<file path="src/rtl/spi_master_engine.sv">
// Bit-level SPI master: serialises one D_WIDTH word per transfer in any of the four SPI modes,
// with a programmable sclk half-period and optional back-to-back words under one chip select.
module spi_master_engine #(
  parameter int unsigned SLAVES     = 1,
  parameter int unsigned ADDR_WIDTH = 1,
  parameter int unsigned D_WIDTH    = 8,
  parameter int unsigned DIV_WIDTH  = 8
) (
  input  logic                  clk,
  input  logic                  reset_n,
  input  logic                  enable,
  input  logic                  cpol,
  input  logic                  cpha,
  input  logic                  cont,
  input  logic [DIV_WIDTH-1:0]  clk_div,
  input  logic [ADDR_WIDTH-1:0] addr,
  input  logic [D_WIDTH-1:0]    tx_data,
  input  logic                  miso,
  output logic                  sclk,
  output logic                  mosi,
  output logic [SLAVES-1:0]     ss_n,
  output logic                  busy,
  output logic [D_WIDTH-1:0]    rx_data,
  output logic                  rx_valid
);

  localparam int unsigned EdgeW = $clog2(2 * D_WIDTH + 1);
  localparam logic [EdgeW-1:0] LastEdge = EdgeW'(2 * D_WIDTH);

  typedef enum logic [1:0] {StIdle, StXfer, StHold} state_e;

  state_e                 state_q;
  logic [DIV_WIDTH-1:0]   cnt_q;
  logic [DIV_WIDTH-1:0]   div_q;
  logic [EdgeW-1:0]       edge_q;
  logic                   cpha_q;
  logic                   cont_q;
  logic                   sclk_q;
  logic                   mosi_q;
  logic                   busy_q;
  logic                   rx_valid_q;
  logic [SLAVES-1:0]      ss_n_q;
  logic [D_WIDTH-1:0]     tx_sh_q;
  logic [D_WIDTH-1:0]     rx_sh_q;
  logic [D_WIDTH-1:0]     rx_data_q;

  logic [EdgeW-1:0]       edge_nxt;
  logic                   half_done;
  logic                   sample_edge;
  logic                   launch;
  logic                   launch_cpha;
  logic [SLAVES-1:0]      ss_sel;

  assign edge_nxt    = edge_q + EdgeW'(1);
  assign half_done   = (cnt_q == div_q);
  // Odd edges are leading; cpha selects whether leading or trailing edges sample miso.
  assign sample_edge = edge_nxt[0] ^ cpha_q;
  assign launch      = enable & ((state_q == StIdle) |
                                 ((state_q == StHold) & half_done & cont_q));
  assign launch_cpha = (state_q == StIdle) ? cpha : cpha_q;

  // An out-of-range address selects nothing, so the word runs with every ss_n high.
  always_comb begin
    ss_sel = '1;
    for (int i = 0; i < SLAVES; i++) begin
      ss_sel[i] = (addr != ADDR_WIDTH'(i));
    end
  end

  always_ff @(posedge clk) begin
    if (!reset_n) begin
      state_q    <= StIdle;
      cnt_q      <= '0;
      div_q      <= '0;
      edge_q     <= '0;
      cpha_q     <= 1'b0;
      cont_q     <= 1'b0;
      sclk_q     <= cpol;
      mosi_q     <= 1'b0;
      busy_q     <= 1'b0;
      rx_valid_q <= 1'b0;
      ss_n_q     <= '1;
      tx_sh_q    <= '0;
      rx_sh_q    <= '0;
      rx_data_q  <= '0;
    end else begin
      rx_valid_q <= 1'b0;
      unique case (state_q)
        StIdle: sclk_q <= cpol;
        StXfer: begin
          if (half_done) begin
            cnt_q  <= '0;
            sclk_q <= ~sclk_q;
            if (sample_edge) begin
              rx_sh_q <= {rx_sh_q[D_WIDTH-2:0], miso};
            end else if (cpha_q) begin
              mosi_q  <= tx_sh_q[D_WIDTH-1];
              tx_sh_q <= {tx_sh_q[D_WIDTH-2:0], 1'b0};
            end else if (edge_nxt != LastEdge) begin
              mosi_q  <= tx_sh_q[D_WIDTH-2];
              tx_sh_q <= {tx_sh_q[D_WIDTH-2:0], 1'b0};
            end
            if (edge_nxt == LastEdge) begin
              edge_q  <= '0;
              state_q <= StHold;
            end else begin
              edge_q <= edge_nxt;
            end
          end else begin
            cnt_q <= cnt_q + DIV_WIDTH'(1);
          end
        end
        StHold: begin
          if (half_done) begin
            cnt_q      <= '0;
            rx_data_q  <= rx_sh_q;
            rx_valid_q <= 1'b1;
            state_q    <= StIdle;
            ss_n_q     <= '1;
            busy_q     <= 1'b0;
            mosi_q     <= 1'b0;
          end else begin
            cnt_q <= cnt_q + DIV_WIDTH'(1);
          end
        end
        default: state_q <= StIdle;
      endcase

      // Shared by an idle start and a continuous-mode relatch; overrides the HOLD exit above.
      if (launch) begin
        state_q <= StXfer;
        cnt_q   <= '0;
        edge_q  <= '0;
        div_q   <= clk_div;
        tx_sh_q <= tx_data;
        ss_n_q  <= ss_sel;
        busy_q  <= 1'b1;
        if (state_q == StIdle) begin
          sclk_q <= cpol;
          cpha_q <= cpha;
          cont_q <= cont;
        end
        if (!launch_cpha) begin
          mosi_q <= tx_data[D_WIDTH-1];
        end
      end
    end
  end

  assign sclk     = sclk_q;
  assign mosi     = mosi_q;
  assign ss_n     = ss_n_q;
  assign busy     = busy_q;
  assign rx_data  = rx_data_q;
  assign rx_valid = rx_valid_q;

endmodule
</file>
<file path="config.mk">
export PLATFORM = asap7
export DESIGN_NAME = spi_master_engine
export DESIGN_NICKNAME = d
export VERILOG_FILES = /design/src/rtl/spi_master_engine.sv
export SDC_FILE = /design/constraint.sdc
export NUM_CORES = 1
export LEC_CHECK = 0
export BUFFER_PORTS_ARGS = -buffer_cell BUFx4_ASAP7_75t_R
export CAP_MARGIN = 25
export CORE_MARGIN = 1.5
export CORE_UTILIZATION = 46
export CORNER = BC
export DETAILED_ROUTE_END_ITERATION = 6
export GPL_ROUTABILITY_DRIVEN = 0
export MAX_ROUTING_LAYER = M5
export PLACE_DENSITY = 0.67
export SYNTH_ARGS = -nofsm -noshare
export SYNTH_HDL_FRONTEND = slang
export SYNTH_SLANG_ARGS = --single-unit
</file>
<file path="constraint.sdc">
# times in ps, capacitances in fF
create_clock -name clk -period 250 [get_ports clk]
set_clock_uncertainty 10 [all_clocks]
set_input_delay 0 -clock clk [delete_from_list [all_inputs] [get_ports clk]]
set_output_delay 0 -clock clk [all_outputs]
set_load 3 [all_outputs]
</file>
# --- After elaboration in Yosys (flattened, before gate mapping) ---
# Index checks and enable logic that the tools add are counted.
classes:
  n_addsub: 2
  n_eq_ne: 13
  muxes: 34
  n_bitwise: 8
  n_reduce_logical: 16
op_table:
  columns: ["op", "n"]
  rows:
  - ["$mux W8", 7]
  - ["$mux W1", 20]
  - ["$reduce_and A4 Y1", 3]
  - ["$reduce_and A2 Y1", 5]
  - ["$ne A3 B3 Y1 const B", 3]
  - ["$add A8 B1 Y8 const B", 1]
  - ["$eq A8 B8 Y1", 1]
  - ["$ne A2 B2 Y1 const B", 4]
  - ["$mux W2", 3]
  - ["$pmux W2 S3", 1]
  - ["$reduce_bool A2 Y1", 3]
  - ["$add A5 B1 Y5 const B", 1]
  - ["$eq A5 B5 Y1 const B", 1]
  - ["$mux W5", 1]
  - ["$ne A5 B5 Y1 const B", 1]
  - ["$pmux W1 S2", 2]
  - ["$reduce_or A2 Y1", 2]
  - ["$and A1 B1 Y1", 3]
  - ["$not A1 Y1", 3]
  - ["$reduce_and A3 Y1", 1]
  - ["$reduce_bool A3 Y1", 1]
  - ["$eq A2 B1 Y1 const B", 1]
  - ["$eq A2 B2 Y1 const B", 1]
  - ["$logic_not A2 Y1", 1]
  - ["3 further kinds", 3]
word_totals:
  regBits: 54
  input_bits: 24
  output_inout_bits: 13
  wordCells: 88

# --- Depth between registers and ports, before layout ---
# Gate-level depths: netlist of run 1.
logic_depth:
  depth_word: 9
  depth_mapped: 8
  depth_no_buf: 5

# --- Worst setup path before layout of run 1 ---
# OpenSTA, ideal clock, no wires.
synth_path:
  path_kind: "reg2reg"
  startpoint: "register state_q[1]"
  endpoint: "register cnt_q[7]"
  setup_ps: 15.1
  t_arrival_ps: 198.2
  required_time_ps: 224.9
  setup_slack_ps: 26.8
  path_stages_with_launch: 7
  n_path_buf: 1
  synth_period_minus_slack_ps: 223.2
  path_cell_list: "DFFHQNx1 -> BUFx3 -> XNOR2x2 -> OR4x1 -> OR5x1 -> XOR2x2 -> AND2x2"
synth_via:
  elab_chain_len: 6
  word_cells_on_any_way: 9
  cone_classes: "eq/ne: 2; bitwise: 4; reduce/logical: 3"
synth_lines:
  columns: ["element", "line_no", "rtl"]
  rows:
  - ["start: declaration", "32", "state_e state_q;"]
  - ["start signal: assignment", "72", "state_q <= StIdle;"]
  - ["start signal: assignment", "105", "state_q <= StHold;"]
  - ["start signal: assignment", "118", "state_q <= StIdle;"]
  - ["$eq A2 B2 Y1", "59, 88", null]
  - ["$and A1 B1 Y1 (2 in series)", "59", "((state_q == StHold) & half_done & cont_q));"]
  - ["$or A1 B1 Y1", "58", "assign launch = enable & ((state_q == StIdle) |"]
  - ["$and A1 B1 Y1", "58", null]
  - ["$reduce_or A2 Y1 (no source line)", null, null]
  - ["end signal: assignment", "110", "cnt_q <= cnt_q + DIV_WIDTH'(1);"]
  - ["end signal: assignment", "123", "cnt_q <= cnt_q + DIV_WIDTH'(1);"]
  - ["end: declaration", "33", "logic [DIV_WIDTH-1:0] cnt_q;"]
# Several ways; a longest one is shown, not always the timed one.
# A chain may end at the register's enable or synchronous reset.

# --- Worst setup path in the final report of run 1 ---
layout_path:
  startpoint: "register cnt_q[1]"
  endpoint: "register div_q[6]"
layout_via:
  elab_chain_len: 5
layout_lines:
  columns: ["element", "line_no", "rtl"]
  rows:
  - ["$eq A8 B8 Y1", "55", "assign half_done = (cnt_q == div_q);"]
  - ["$and A1 B1 Y1 (2 in series)", "59", null]
  - ["$or A1 B1 Y1", "58", null]
  - ["$and A1 B1 Y1", "58", null]
  - ["end signal: assignment", "134", "div_q <= clk_div;"]
  - ["end: declaration", "34", "logic [DIV_WIDTH-1:0] div_q;"]
# Every way passes these cells.

==> metrics, run 1 <==
outcome finished clean; final count of hold timing violations 0; total number of yosys warnings 1; pin count of the biggest net entering global routing 42; class of the most critical hold timing path input port to flop; power per cell area ~13000 mW/mm^2; DRC violation total after the first TritonRoute iteration 71; # nets final approximately 430; number of input and output port buffers inserted 36; clock-pin slew on the worst setup and hold paths 36 ps; time the worst path needs with I/O delays and setup between 200 and 250 ps; number of unique standard cell types used by synthesis 34; number of max-capacitance violations reported 0; routed via count between 2000 and 3000; CP Data Required Time roughly 280 ps; maximum level of the CTS H-tree 2; synthesized instance count 293; number of antenna repair diodes 0; worst hold path depth 3; CTS tree done; area share of the largest cell type after synthesis 0.3999; top cell types by occurrence after synthesis DFFHQNx1, INVx1, NAND2x1; number of storage elements in the synthesis netlist 54; Final TNS setup 0 ps; total nets after synthesis around 320; critical path peak fanout 18; final worst slack between 6 and 7 ps; DIE HEIGHT 12.25 um; proportion of synthesized chip area in sequential cells 0.3999; part of the cycle the worst path needs 0.9734; clock sink total between 50 and 60; fraction of power consumed by the clock network 0.222; placeable core region roughly 82 um^2; detailed-route DRC error count 0; Crit Path Class flop to flop; R2R Path Start cnt_q[1]; cell types occupying the most area after synthesis DFFHQNx1, OA211x2, NAND2x1; Sw Ratio 0.2797; r2r endpoint div_q[6]; initial cell density of the core 0.4787; worst-case clock buffer depth 2; worst-skew pair later-pin latency 44 ps; leakage power of the design around 33 nW; post-synthesis instance area a little under 40 um^2; kind of end point of the critical path flop; final routed wire length divided by cell count 1.594 um; GRT overflow 0; total of endpoints with negative setup slack in the final report 0; TritonCTS buffer count 5; Synth Flop Type DFFHQNx1; die boundary width 12.25 um; arrival time of the worst setup path about 270 ps; most numerous cell in the Yosys netlist DFFHQNx1; CTS root buffer BUFx2; end of the worst hold path rx_valid; die area 150.1 um^2; mean instance size in the synthesized netlist approximately 0.13 um^2; Cell Int Power between 0.4 and 0.5 mW; worst voltage drop across the vdd grid roughly 0.0043 V; proportion of layout cells with a drive suffix above 1 0.5259; max-slew violation count 0; setup repair after global routing missed its margin false; GRT Util Overall 0.08120; net switching power of the design about 0.19 mW; Synth async-reset ratio 0; kind of start point of the critical path flop; final HPWL from detailed placement around 500 um; achievable clock frequency just over 4000 MHz; total number of placement rows 33; Boundary Pins 37; via count of the first global-routing pass roughly 2800; post-synthesis to final-layout area growth 27.40%; antenna-violating nets left 0; global-route wire length before repair 1257 um; number of vias per cell 6.168; fraction of power consumed by combinational cells 0.240; Tightest Pin Transition 63.84 ps; slew margin rel. 0.8005; worst setup timing slack at the placement stage approximately 17 ps; portion of total power attributed to sequential cells 0.538; Synth area leader DFFHQNx1; total wire length after detailed routing 751 um; beginning of the worst hold path reset_n; setup slack on the worst flop-to-flop path 7 ps; detailed-routing iteration count for the pre-antenna-repair pass 3; Worst R2R Path Depth 7
-- worst max-delay path by stage --
stage | slack, ps | end | from | cells after the start
final | 7 | div_q[6] | cnt_q[1] | 7
after global routing | 0.3 | div_q[2] | cnt_q[6] | 7
after CTS | 5 | div_q[2] | cnt_q[5] | 7
after detailed placement | 17 | edge_q[2] | cnt_q[5] | 5
after global placement | 20 | edge_q[2] | cnt_q[5] | 5
after floorplan | 27 | cnt_q[7] | state_q[1] | 6
-- layer usage --
metal | up-vias | part of all wire | track usage | routed length (um)
M1 | 1226 | - | - | -
M2 | 1541 | 0.40 | 0.1329 | 298
M3 | 114 | 0.50 | 0.1320 | 379
M4 | 24 | 0.064 | 0.01862 | 48
M5 | 0 | 0.035 | 0.01780 | 26
M6 | 0 | 0 | - | 0
M7 | - | 0 | - | 0
-- worst max-delay path, stage by stage, from the launching register on --
cell and delay (ps):
DFFHQNx1 56, XOR2x2 25, OR4x1 34, OA33x2 40, BUFx6f 23, NAND2x1 11
OA211x2 21, BUFx2 13
-- state kept, by name (all words and copies together), names as in the netlist, 2 cells and up --
| register | flops |
|---|---|
| cnt_q | 8 |
| div_q | 8 |
| edge_q | 5 |
| rx_data | 8 |
| rx_sh_q | 8 |
| state_q | 2 |
| tx_sh_q | 8 |
-- cells by family (layout without fill, tap and decap cells) --
| family | Yosys count | count (layout) | share of synthesized area |
|---|---|---|---|
| compound gates | 65 | 65 | 0.1944 |
| buf+inv | 55 | 167 | 0.09182 |
| flops | 54 | 54 | 0.3999 |
| simple gates | 98 | 98 | 0.2281 |
| xor+xnor | 21 | 21 | 0.08589 |
-- cell type report --
cell class                 count  area, um^2
clock buffer                   6      0.4811
timing repair buffer         123       10.25
clock inverter                 2      0.1458
fill                         417       32.11
sequential                    54       15.78
inverter                      36       1.575
tap                           66       1.925
multi-input combinational    184       20.02
-- power groups by stage --
stage                     registers [mW]  clock network (mW)  logic [mW]
final                              0.358               0.148       0.159
after global placement             0.370                   0       0.128
after floorplan                    0.367                   0       0.109
after CTS                          0.358               0.150       0.157
after detailed placement           0.370                   0       0.129
after global routing               0.359               0.158       0.166
-- through the flow --
stage / area, um^2 / cells / hold WS, ps / utilization / power, mW
after global placement: 43.87 / 386 / 13.32 / 0.5332 / 0.4982
final: 50.17 / 471 / 3.872 / 0.6098 / 0.6653
after global routing: 50.17 / 471 / 1.682 / 0.6098 / 0.6826
after floorplan: 39.38 / 293 / -4.884 / - / 0.4769
after CTS: 49.89 / 468 / 0.5648 / 0.6064 / 0.6654
after detailed placement: 43.87 / 386 / 13.23 / 0.5332 / 0.4994
-- cells in the final DEF (no fill, tap or decap), types with 6 or more instances in the layout --
cell | synthesis | routed
OAI21x1 | 6 | 6
INVx1 | 36 | 36
BUFx4 | 0 | 36
OA211x2 | 27 | 27
BUFx2 | 8 | 80
NAND2x1 | 30 | 30
BUFx3 | 2 | 11
AO32x1 | 7 | 7
OR3x1 | 14 | 14
AO21x1 | 10 | 10
DFFHQNx1 | 54 | 52
AND2x2 | 18 | 18
XOR2x2 | 10 | 10
XNOR2x2 | 10 | 10
OR4x1 | 6 | 6
AND3x1 | 12 | 12
-- repair_timing --
item                                    4_1_cts  5_1_grt
gates resized for setup                       0        2
endpoints found under the setup margin        0        3
setup buffers                                 0        2
hold endpoints to repair                     31        1
hold buffers                                 74        1
No activity file was read; power rests on OpenSTA's default activity.
==> run 2, diff against run 1 <==
Settings changed: RECOVER_POWER set to 100.
==> run 2 against run 1 <==
Against the previous run: sequential power about the same; core utilization shrank 0.071 points; final cell count unchanged; sequential share of layout area about the same; non-clock buffer count is the same; sequential cell count is the same; hold slack better by 0.058 ps; clock power about the same; routed wire length stayed put; design area shrank 0.12%; fmax unchanged; total power about the same; critical path type unchanged.
==> metrics, run 2 (synthesis results as in run 1) <==
net switching power of the design 0.1860 mW (about the same); number of input and output port buffers inserted 36 (unchanged); critical path peak fanout 18 (unchanged); total number of placement rows 33 (unchanged); number of vias per cell 6.161 (was 6.168); TritonCTS buffer count 5 (unchanged); final routed wire length divided by cell count 1.594 um (unchanged); CTS root buffer BUFx2 (unchanged); fraction of power consumed by combinational cells 0.239 (was 0.240); arrival time of the worst setup path 270 ps (about the same); pin count of the biggest net entering global routing 42 (unchanged); time the worst path needs with I/O delays and setup 243.3 ps (about the same); proportion of layout cells with a drive suffix above 1 0.5259 (unchanged); fraction of power consumed by the clock network 0.222 (about the same); number of antenna repair diodes 0 (unchanged); GRT Util Overall 0.08120 (unchanged); number of max-capacitance violations reported 0 (unchanged); setup repair after global routing missed its margin false (unchanged); detailed-routing iteration count for the pre-antenna-repair pass 3 (unchanged); final worst slack 6.660 ps (about the same); routed via count 2902 (was 2905); kind of end point of the critical path flop (unchanged); Crit Path Class flop to flop (unchanged); power per cell area 13270 mW/mm^2 (was 13260 mW/mm^2); post-placement cell count 386 (unchanged); final count of hold timing violations 0 (unchanged); part of the cycle the worst path needs 0.9734 (about the same); CP Data Required Time 276 ps (about the same); worst-case clock buffer depth 2 (unchanged); detailed-route DRC error count 0 (unchanged); total of endpoints with negative setup slack in the final report 0 (unchanged); worst setup timing slack at the placement stage 16.80 ps (unchanged); worst voltage drop across the vdd grid 0.004287 V (was 0.004288 V); final HPWL from detailed placement 496.3 um (unchanged); Cell Int Power 0.4789 mW (was 0.4792 mW); antenna-violating nets left 0 (unchanged); die area 150.1 um^2 (unchanged); most frequent standard cell in the layout excluding fill and tap cells BUFx2 (unchanged); DIE HEIGHT 12.25 um (unchanged); via count of the first global-routing pass 2837 (unchanged); total wire length after detailed routing 751 um (unchanged); global-route wire length before repair 1257 um (unchanged); max-slew violation count 0 (unchanged); achievable clock frequency 4109 MHz (unchanged); slew margin rel. 0.8005 (about the same); class of the most critical hold timing path input port to flop (unchanged); GRT overflow 0 (unchanged); CTS tree done (unchanged); final std cells w/o fill 471 (unchanged); Boundary Pins 37 (unchanged); Tightest Pin Transition 63.84 ps (about the same); leakage power of the design 33.02 nW (was 33.17 nW); die boundary width 12.25 um (unchanged); outcome finished clean (unchanged); worst-skew pair later-pin latency 44 ps (about the same); # nets final 428 (unchanged); kind of start point of the critical path flop (unchanged); Sw Ratio 0.2797 (about the same); placeable core region 82.27 um^2 (unchanged); most used cells in the layout excluding fill and tap cells BUFx2, DFFHQNx1, INVx1, BUFx4, NAND2x1 (unchanged); Final TNS setup 0 ps (unchanged); DRC violation total after the first TritonRoute iteration 71 (unchanged); maximum level of the CTS H-tree 2 (unchanged); initial cell density of the core 0.4787 (unchanged); clock-pin slew on the worst setup and hold paths 36 ps (about the same); portion of total power attributed to sequential cells 0.539 (was 0.538); post-synthesis to final-layout area growth 27.25% (was 27.40%); Util after Layout 0.6091 (was 0.6098); clock sink total 54 (unchanged)
run 2: metrics by stage:
stage	area [um^2]	hold slack, ps	power, mW
2_1_floorplan	39.38	-4.884	0.4769
6_report	50.11	3.930	0.6649
5_1_grt	50.11	1.682	0.6822
4_1_cts	49.89	0.5648	0.6654
3_5_place_dp	43.87	13.23	0.4994
3_3_place_gp	43.87	13.32	0.4982
run 2: layout make-up:
type,count,area [um^2]
fillers,418,32.16
well taps,66,1.925
multi-input cells,184,20.02
repair buffers,123,10.19
inverters,36,1.575
flip-flops and latches,54,15.78
clock inverters,2,0.1458
clock buffers,6,0.4811
run 2: repair_timing:
action | in CTS | in global routing
hold buffers | 74 | 1
endpoints found under the setup margin | 0 | 3
gates resized for setup | 0 | 2
hold endpoints to repair | 31 | 1
setup buffers | 0 | 2
run 2: per-layer routing:
| metal | routed length [um] | share of wire | global-route usage | vias up |
|---|---|---|---|---|
| M6 | 0 | 0 | - | 0 |
| M4 | 48 | 0.064 | 0.01862 | 24 |
| M7 | 0 | 0 | - | - |
| M5 | 26 | 0.035 | 0.01780 | 0 |
| M3 | 379 | 0.50 | 0.1320 | 114 |
| M2 | 297 | 0.40 | 0.1329 | 1538 |
| M1 | - | - | - | 1226 |
run 2: critical path: stages, from the launching register on:
cell and delay [ps]:
DFFHQNx1 56, XOR2x2 25, OR4x1 34, OA33x2 40, BUFx6f 23, NAND2x1 11
OA211x2 21, BUFx2 13
run 2: final timing paths:
| kind | slack [ps] | endpoint | depth (start not counted) | from |
|---|---|---|---|---|
| max reg2reg | 7 | div_q[6] | 7 | cnt_q[1] |
| min reg2reg | 35 | edge_q[4] | 2 | edge_q[4] |
| max | 7 | div_q[6] | 7 | cnt_q[1] |
| min | 4 | rx_valid | 3 | reset_n |
run 2: power by group through the flow:
stage	Combinational, mW	Clock [mW]	Sequential [mW]
floorplan	0.109	0	0.367
global placement	0.128	0	0.370
detailed placement	0.129	0	0.370
CTS	0.157	0.150	0.358
global route	0.165	0.158	0.359
finish	0.159	0.148	0.358
==> run 3, diff against run 2 <==
Settings changed: CAP_MARGIN 25 to 15.
Clock period 250 ps to 235 ps, I/O delays scaled along.
==> run 3 against run 2 <==
Against the previous run: fmax rose by 5.5%; clock-buffer cell count up 2; core utilization is 1.4 points higher; register-to-register slack worse by 2 ps; critical path depth shrank 1; via count grew 2.8%; first-iteration DRC count fell by 7.0%; final cell count is 1.5% higher; hold slack worse by 3.0 ps; worst setup slack got worse by 2.4 ps; total power up 19%; critical endpoint is now tx_sh_q[6].
==> metrics, run 3 (synthesis results as in run 1) <==
outcome finished clean (unchanged); R2R Path Start cnt_q[4] (was cnt_q[1]); pin count of the biggest net entering global routing 42 (unchanged); worst voltage drop across the vdd grid 0.005434 V (was 0.004287 V); TritonCTS buffer count 5 (unchanged); kind of end point of the critical path flop (unchanged); part of the cycle the worst path needs 0.9819 (was 0.9734); class of the most critical hold timing path input port to flop (unchanged); die boundary width 12.25 um (unchanged); DIE HEIGHT 12.25 um (unchanged); die area 150.1 um^2 (unchanged); GRT Util Overall 0.08078 (was 0.08120); achievable clock frequency 4334 MHz (was 4109 MHz); beginning of the worst hold path cpol (was reset_n); worst setup timing slack at the placement stage 7.094 ps (was 16.80 ps); clock-pin slew on the worst setup and hold paths 37 ps (was 36 ps); final count of hold timing violations 0 (unchanged); worst-skew pair later-pin latency 44 ps (about the same); setup repair after global routing missed its margin true (was false); post-route cell area 51.26 um^2 (was 50.11 um^2); power after layout 0.7909 mW (was 0.6649 mW); via count of the first global-routing pass 2874 (was 2837); final worst slack 4.252 ps (was 6.660 ps); setup slack on the worst flop-to-flop path 4 ps (was 7 ps); cells along the critical path XOR2x1 -> OR4x1 -> OA33x2 -> AND2x2 -> AO32x1 -> BUFx2 (was XOR2x2 -> OR4x1 -> OA33x2 -> BUFx6f -> NAND2x1 -> OA211x2 -> BUFx2); critical path peak fanout 12 (was 18); number of vias per cell 6.241 (was 6.161); Boundary Pins 37 (unchanged); Crit Path Class flop to flop (unchanged); antenna-violating nets left 0 (unchanged); buffers and inverters on the worst path 1 (was 2); Final TNS setup 0 ps (unchanged); # nets final 435 (was 428); max-slew violation count 0 (unchanged); Tightest Pin Transition 64.43 ps (was 63.84 ps); global-route wire length before repair 1262 um (was 1257 um); final HPWL from detailed placement 507.1 um (was 496.3 um); footprint of the multi-input gates 20.03 um^2 (was 20.02 um^2); largest delay contributor family on the critical path simple AND/OR/NAND/NOR gates (was compound AO/OA/AOI/OAI gates); number of antenna repair diodes 0 (unchanged); Placed Instance Area 44.48 um^2 (was 43.87 um^2); initial cell density of the core 0.4787 (unchanged); placeable core region 82.27 um^2 (unchanged); CP Data Required Time 270 ps (was 276 ps); most used cells in the layout excluding fill and tap cells BUFx2, DFFHQNx1, INVx1, BUFx4, NAND2x1 (unchanged); kind of start point of the critical path flop (unchanged); number of input and output port buffers inserted 36 (unchanged); Setup crit end tx_sh_q[6] (was div_q[6]); detailed-routing iteration count for the pre-antenna-repair pass 4 (was 3); CTS tree done (unchanged); Worst R2R Path Depth 6 (was 7); r2r endpoint tx_sh_q[6] (was div_q[6]); sequential cell area in the final layout 15.76 um^2 (was 15.78 um^2); power per cell area 15430 mW/mm^2 (was 13270 mW/mm^2); routed via count 2983 (was 2902); number of max-capacitance violations reported 0 (unchanged); most frequent standard cell in the layout excluding fill and tap cells BUFx2 (unchanged); DRC violation total after the first TritonRoute iteration 66 (was 71); total number of placement rows 33 (unchanged); Worst Setup SP cnt_q[4] (was cnt_q[1]); leakage power of the design 34.51 nW (was 33.02 nW); worst hold slack across all endpoints 0.9349 ps (was 3.930 ps); total of endpoints with negative setup slack in the final report 0 (unchanged); CTS root buffer BUFx2 (unchanged); maximum level of the CTS H-tree 2 (unchanged); clock sink total 54 (unchanged); arrival time of the worst setup path 266 ps (was 270 ps); number of filler instances in the final layout 404 (was 418); proportion of layout cells with a drive suffix above 1 0.5340 (was 0.5259); cell count along the critical path 6 (was 7); total wire length after detailed routing 746 um (was 751 um); GRT overflow 0 (unchanged); peak per-stage delay on the critical path 55 ps (was 56 ps); cell at the slowest stage of the critical path DFFHQNx2 (was DFFHQNx1); detailed-route DRC error count 0 (unchanged); time the worst path needs with I/O delays and setup 230.7 ps (was 243.3 ps); final routed wire length divided by cell count 1.561 um (was 1.594 um); post-synthesis to final-layout area growth 30.17% (was 27.25%); slew margin rel. 0.7987 (was 0.8005); worst-case clock buffer depth 2 (unchanged)
==> run 3: changes by cell type in the layout (fill, tap and decap cells not counted) <==
cell / before / now
AND3x1: 12 / 11
AND3x2: 0 / 1
BUFx12: 0 / 1
BUFx2: 84 / 83
BUFx24: 0 / 1
BUFx3: 7 / 15
DFFHQNx1: 52 / 53
DFFHQNx2: 2 / 1
INVx3: 2 / 0
==> run 3: repair_timing <==
action / 4_1_cts / 5_1_grt
setup buffers: 0 / 3
setup endpoints to repair: 0 / 8
gates resized for setup: 0 / 2
hold buffers: 73 / 1
hold endpoints to repair: 26 / 1
==> run 3: final cells by class <==
class,instances,share of cell area
well taps,66,0.03754
repair buffers,130,0.2110
flip-flops and latches,54,0.3075
multi-input cells,184,0.3908
clock buffers,8,0.02247
inverters,36,0.03072
==> run 3: power by group <==
part           switching [mW]  leakage, nW  internal (mW)
logic                  0.0717         24.7         0.0997
clock network           0.114        0.989          0.126
registers              0.0130         8.83          0.367
total                   0.199         34.5          0.592
==> run 3: tightest hold or removal path, cell delays in order <==
cell,delay [ps]
BUFx2,11
BUFx4,17
BUFx2,13
OA21x2,16
BUFx2,12
==> run 3: how the worst min path moves through the flow <==
| stage | endpoint | cells past startpoint |
|---|---|---|
| 2_1_floorplan | sclk | 1 |
| 3_3_place_gp | sclk | 2 |
| 3_5_place_dp | sclk | 2 |
| 4_1_cts | ss_n | 5 |
| 6_report | sclk | 5 |
| 5_1_grt | sclk | 5 |
==> run 3: per-layer routing <==
| layer | global-route usage | vias to the layer above | routed length (um) |
|---|---|---|---|
| M7 | - | - | 0 |
| M6 | - | 0 | 0 |
| M5 | 0.01835 | 0 | 28 |
| M4 | 0.01755 | 26 | 56 |
| M3 | 0.1275 | 143 | 371 |
| M2 | 0.1370 | 1574 | 290 |
| M1 | - | 1240 | - |
==> run 3: stage by stage <==
stage               utilization  cells
finish                   0.6231    478
global route             0.6231    478
CTS                      0.6194    474
detailed placement       0.5407    393
global placement         0.5407    393
floorplan                     -    293
